==> src/rtl/mul16_seq.sv <==
// mul16_seq: sequential shift-add unsigned WxW multiplier, one partial-product row per clock.
// Optional build macro MUL16_EARLY_EXIT_EN ends RUN once the remaining multiplier bits are all zero.
module mul16_seq #(
    parameter int W = 16
) (
    input  logic           clk,
    input  logic           rst,
    input  logic           start,
    input  logic [W-1:0]   A,
    input  logic [W-1:0]   B,
    output logic           busy,
    output logic           done,
    output logic [2*W-1:0] P
);
    localparam int CW = $clog2(W);

    typedef enum logic [1:0] {IDLE, RUN, DONE} state_t;

    state_t           state_q, state_d;
    logic [W-1:0]     mplier_q, mplier_d;
    logic [W-1:0]     mcand_q, mcand_d;
    logic [2*W-1:0]   acc_q, acc_d;
    logic [CW-1:0]    cnt_q, cnt_d;
    logic [2*W-1:0]   p_q, p_d;
    logic             busy_q, busy_d;
    logic             done_q, done_d;
    logic [2*W-1:0]   addend;
    logic             last;

    assign addend = {{W{1'b0}}, mcand_q} << cnt_q;
`ifdef MUL16_EARLY_EXIT_EN
    assign last = (cnt_q == CW'(W - 1)) || (mplier_q[W-1:1] == '0);
`else
    assign last = (cnt_q == CW'(W - 1));
`endif

    // Next-state: accept in IDLE/DONE, one shift-add iteration per RUN cycle
    always_comb begin
        state_d  = state_q;
        mplier_d = mplier_q;
        mcand_d  = mcand_q;
        acc_d    = acc_q;
        cnt_d    = cnt_q;
        p_d      = p_q;
        busy_d   = 1'b0;
        done_d   = 1'b0;
        if (state_q == RUN) begin
            acc_d    = mplier_q[0] ? acc_q + addend : acc_q;
            mplier_d = mplier_q >> 1;
            cnt_d    = cnt_q + CW'(1);
            if (last) begin
                state_d = DONE;
                p_d     = acc_d;
                done_d  = 1'b1;
            end else begin
                busy_d = 1'b1;
            end
        end else if (start) begin
            state_d  = RUN;
            mplier_d = A;
            mcand_d  = B;
            acc_d    = '0;
            cnt_d    = '0;
            busy_d   = 1'b1;
        end else begin
            state_d = IDLE;
        end
    end

    // State and registered outputs, cleared asynchronously
    always_ff @(posedge clk or posedge rst) begin
        if (rst) begin
            state_q  <= IDLE;
            mplier_q <= '0;
            mcand_q  <= '0;
            acc_q    <= '0;
            cnt_q    <= '0;
            p_q      <= '0;
            busy_q   <= 1'b0;
            done_q   <= 1'b0;
        end else begin
            state_q  <= state_d;
            mplier_q <= mplier_d;
            mcand_q  <= mcand_d;
            acc_q    <= acc_d;
            cnt_q    <= cnt_d;
            p_q      <= p_d;
            busy_q   <= busy_d;
            done_q   <= done_d;
        end
    end

    assign busy = busy_q;
    assign done = done_q;
    assign P    = p_q;
endmodule

==> config.mk <==
export PLATFORM = ihp-sg13g2
export DESIGN_NAME = mul16_seq
export DESIGN_NICKNAME = d
export VERILOG_FILES = /design/src/rtl/mul16_seq.sv
export SDC_FILE = /design/constraint.sdc
export NUM_CORES = 1
export LEC_CHECK = 0
export ABC_CLOCK_PERIOD_IN_PS = 3700
export BUFFER_PORTS_ARGS = -buffer_cell sg13g2_buf_2
export CORE_MARGIN = 25
export CORE_UTILIZATION = 50
export DETAILED_ROUTE_END_ITERATION = 7
export PLACE_DENSITY = 0.7
export SLEW_MARGIN = 5
export SYNTH_ARGS = -nofsm -noshare
export SYNTH_HDL_FRONTEND = slang
export SYNTH_SLANG_ARGS = --single-unit
==> constraint.sdc <==
create_clock -name clk -period 3.7 [get_ports clk]
set_input_delay 0.74 -clock clk [delete_from_list [all_inputs] [get_ports clk]]
set_output_delay 0.74 -clock clk [all_outputs]
set_load 0.1 [all_outputs]
# Word-level counts from Yosys, hierarchy flattened
# Cells that the tools add are included.
word_totals:
  mem_bits_ro: 0
  latchBits: 0
  regBits: 104
  out_inout_bits: 34
  mem_count: 0
  wordCells: 33
  mem_bits_rw: 0
classes:
  magnitude_cmp: 0
  reduce_logical: 3
  shift: 1
  addsub: 2
  eq_ne: 3
  n_bitwise: 1
  n_mul: 0
  mux: 15
  div: 0
op_table:
  columns: ["cell", "count"]
  rows:
  - ["32-bit two-way mux", 3]
  - ["32-bit adder", 1]
  - ["16-bit two-way mux", 2]
  - ["16-bit by 4-bit << shifter with 32-bit output", 1]
  - ["4-bit two-way mux", 2]
  - ["1-bit two-way mux", 6]
  - ["4-bit by 1-bit adder with 4-bit output, second input constant", 1]
  - ["4-bit == test, second input constant", 1]
  - ["2-bit two-way mux", 2]
  - ["2-bit AND reduction", 2]
  - ["2-bit by 1-bit == test with 1-bit output, second input constant", 1]
  - ["2-bit != test, second input constant", 1]
  - ["2-bit nonzero test", 1]
  - ["1-bit NOT", 1]

# Longest topological paths before layout
logic_depth:
  depth_word: 4
  mapped_depth: 21
  ltp_nobuf: 17

# Worst setup path after synthesis
# No wires, ideal clock.
synth_timing:
  kind: "reg-to-reg"
  start: "reg cnt_q[3]"
  end: "reg p_q[29] (netlist: P[29])"
  path_slack_ps: 1068
  setup_ps: 128
  stages_incl_launch_ff: 20
  t_arrival_ps: 2503
  t_required_ps: 3572
  synth_period_minus_slack_ps: 2632
  cell_sequence: "dfrbpq_1 > buf_8 > buf_16 > mux2_1 > mux4_1 > a221oi_1 > or3_1 > a22oi_1 > o21ai_1 > nand2_2 > o21ai_1 > a22oi_1 > nor3_2 > o21ai_1 > nor4_2 > and2_1 > nor2_1 > nor4_2 > xnor2_1 > a21oi_1"
synth_between:
  elab_chain_len: 3
  word_cells_on_any_way: 5
  classes_between: "add/sub: 1; eq/ne: 1; shift: 1; mux: 1; reduce/logical: 1"
synth_lines:
  columns: ["element", "line_no", "rtl"]
  rows:
  - ["from (decl)", "23", "logic [CW-1:0] cnt_q, cnt_d;"]
  - ["from (signal assigned)", "86", "cnt_q <= cnt_d;"]
  - ["16-bit by 4-bit << shifter with 32-bit output", "30", "assign addend = {{W{1'b0}}, mcand_q} << cnt_q;"]
  - ["32-bit adder", "48", "acc_d = mplier_q[0] ? acc_q + addend : acc_q;"]
  - ["32-bit two-way mux", "48", null]
  - ["to (signal assigned)", "87", "p_q <= p_d;"]
  - ["to (decl)", "24", "logic [2*W-1:0] p_q, p_d;"]
# Parallel ways exist; a longest one is shown, timed or not.
# A chain may end at the register's enable or synchronous reset.

# Worst setup path in the final report
layout_timing:
  start: "reg cnt_q[1]"
  end: "reg acc_q[28]"
layout_between:
  elab_chain_len: 4
layout_lines:
  columns: ["element", "line_no", "rtl"]
  rows:
  - ["16-bit by 4-bit << shifter with 32-bit output", "30", null]
  - ["32-bit adder", "48", null]
  - ["32-bit two-way mux", "48", null]
  - ["32-bit two-way mux", "47", "if (state_q == RUN) begin"]
  - ["to (signal assigned)", "76", "acc_q <= '0;"]
  - ["to (signal assigned)", "85", "acc_q <= acc_d;"]
  - ["to (decl)", "22", "logic [2*W-1:0] acc_q, acc_d;"]
# Every way passes these cells.

==> impl_metrics.toml <==
[status]
status = "finished with violations"
violations = "fanout limit"

[route]
wire_per_inst_um = 26.0
wirelength_um = 25600
dr.pass1.iters = 5
drtIter0Drc = 307
routed_via_density = 6.49
drc_errors = 0
antenna_left = 0
num_vias = 6402

[timing]
worst_pin_slew_ns = 0.393
finalSetupViolCount = 0
slew_viol_final = 0
finalClockSkew_ns = 0.00486
rsz0062_at_grt = "false"
max_freq_ghz = 0.301
period_needed_ns = 3.32
drv_fanout = 1
slew-limit-headroom_pct = 84.3
period_share_pct = 89.7
tns_ns = 0
hold_viol_final = 0

[pwr]
p_int_mw = 4.27
p_sw_share_pct = 39.4
p_switching_mw = 2.78
p_clk_share_pct = 14.0
vdd_ir_drop_max_uv = 16000
p_leak_nw = 779
p_total_mw = 7.05
powerDensity_nw_per_um2 = 477
seq_power_share_pct = 35.9
p_comb_share_pct = 50.1

[synth]
synthTopCellsByArea = "dfrbpq_1, mux2_1, o21ai_1"
yosys.area.top_type = "dfrbpq_1"
synth_ff_type = "dfrbpq_1"
yosysSeqAreaShare_pct = 38.0
synth_cells = 882
synth_area_um2 = 13400
syn_avg_cell_area_um2 = 15.2
synth.top_cell.area_share_pct = 38.0
ys_ff_latch = 104
ys_warn_count = 1
synth_nets = 917
synth_cell_type_count = 38

[final_layout]
final_cell_mix = "dfrbpq_1, buf_1, o21ai_1, nand2_1, nor2_1"
mostFrequentLayoutCell = "dfrbpq_1"
fin_cells = 987
diodes = 0
fill_cells = 1431
postLayoutCoreUtil_pct = 57.0
areaGrowthSynthToFinish_pct = 10.1
seq_area_um2 = 5090
drive_gt1_share_pct = 9.63
finalNetCount = 1016
multiInputGateArea_um2 = 7450

[clock_network]
cts_max_path_buffers = 2
cts_root_buffer = "buf_8"
clk_pin_slew_ns = 0.03
cts_hold_buf = 0
worstSkewPairLatency_ns = 0.30
cts_setup_buffers = 0
tritoncts = "done"
cts_resized = 0
h-tree-depth = 4
cts_buffers = 17
numClockSinks = 104

[worst_setup_path]
end_kind = "flop"
cp.required_ns = 3.89
critPathMaxFanout = 7
arrival_ns = 3.51
worst-setup-path-type = "reg2reg"
cp-start-kind = "flop"

[place]
detailed_place_hpwl_um = 20500
place_inst = 962
routabilityCongestion = 0.497
portBuffers = 68

[die]
start_util_pct = 51.7
chipHeight_um = 214
top_level_ports = 69
chipWidth_um = 214
fp.coreArea_um2 = 25900
tap_cells = 0
num_rows = 42
die_area_um2 = 45700

[global_route]
antenna_found_initial = 0
grt_overflow = 0
grt_max_degree = 17
grt_pass1_vias = 6523
track_usage_pct = 7.51
grt_pass1_wl_um = 40200

[run]
cap_violations = 0

[hold_path]
hold_path.class = "reg2reg"
sequential cells by signal, summed over array words and instances (netlist names):
signal    flops
cnt_q         4
mcand_q      16
busy          1
state_q       2
P            32
mplier_q     16
done          1
acc_q        32
routing by layer:
| metal | part of all wire, % | vias to the layer above | routed length, um | track usage (%) |
|---|---|---|---|---|
| Metal1 | - | 3357 | - | - |
| Metal2 | 50 | 2909 | 12800 | 17.4 |
| Metal4 | 2.4 | 0 | 617 | 0 |
| Metal5 | 0 | - | 0 | 0 |
| Metal3 | 48 | 136 | 12200 | 13.1 |
power groups by stage:
| stage | clock network [mW] | logic (mW) | registers [mW] |
|---|---|---|---|
| CTS | 1.01 | 3.52 | 2.53 |
| floorplan | 0 | 2.46 | 2.95 |
| detailed placement | 0 | 3.51 | 2.54 |
| finish | 0.987 | 3.53 | 2.53 |
| global route | 1.05 | 3.84 | 2.59 |
| global placement | 0 | 3.47 | 2.54 |
logic make-up after synthesis:
family          synth area share (%)
flops                           38.0
mux                             11.6
simple gates                    22.4
buf+inv                         6.46
compound gates                  15.5
xor+xnor                        6.06
area by class of cell:
cell class / instances / area share [%]
flip-flops and latches: 104 / 34.5
clock inverters: 8 / 0.295
repair buffers: 158 / 8.61
clock buffers: 17 / 5.08
multi-input cells: 672 / 50.5
inverters: 28 / 1.04
worst paths after layout:
check	startpoint	slack [ns]	cells past startpoint	to
worst max-delay path	cnt_q[1]$_DFFE_PP0P_	0.38	19	acc_q[28]$_DFFE_PP0P_
worst min-delay path	mplier_q[7]$_DFFE_PP0P_	0.28	2	mplier_q[6]$_DFFE_PP0P_
worst max register to register	cnt_q[1]$_DFFE_PP0P_	0.38	19	acc_q[28]$_DFFE_PP0P_
worst min register to register	mplier_q[7]$_DFFE_PP0P_	0.28	2	mplier_q[6]$_DFFE_PP0P_
max in group asynchronous	rst	2.24	5	P[16]$_DFFE_PP0P_
min in group asynchronous	rst	0.89	3	mplier_q[7]$_DFFE_PP0P_
critical path, stage by stage (launching register included):
cell	delay, ns
dfrbpq_1	0.25
buf_1	0.20
buf_1	0.25
mux4_1	0.30
mux2_1	0.19
nor3_1	0.15
or4_1	0.14
o21ai_1	0.06
a22oi_1	0.14
nand2_1	0.08
a21oi_1	0.21
a22oi_1	0.16
nor3_2	0.22
o21ai_1	0.12
nor4_2	0.14
nand2_1	0.12
nand3_1	0.07
nand3_1	0.14
a21o_1	0.15
a21o_1	0.11
synthesized netlist by cell type, types with 2 or more instances:
library cell  count
dfrbpq_1        104
o21ai_1          83
nand2_1          76
nor2_1           73
a21oi_1          68
buf_1            61
mux2_1           56
nand3_1          38
xnor2_1          33
nor2b_1          31
a21o_1           29
inv_1            27
nand3b_1         23
xor2_1           23
and2_1           22
nor3_1           18
a22oi_1          17
mux4_1           14
or2_1            12
nand4_1          11
a221oi_1         10
buf_2            10
nand2b_1         10
and3_1            6
buf_8             5
or3_1             4
nor2_2            3
nor4_1            3
and4_1            2
nor4_2            2
metrics by stage:
step                instance area [um2]  worst slack [ns]  hold WS, ns
finish                            14800             0.380        0.276
global route                      14800             0.144        0.284
CTS                               14800             0.428        0.281
detailed placement                14000             0.442        0.272
global placement                  14000             0.564        0.269
floorplan                         13400             0.964        0.260
Note: power is estimated with default switching activity, not from simulation.
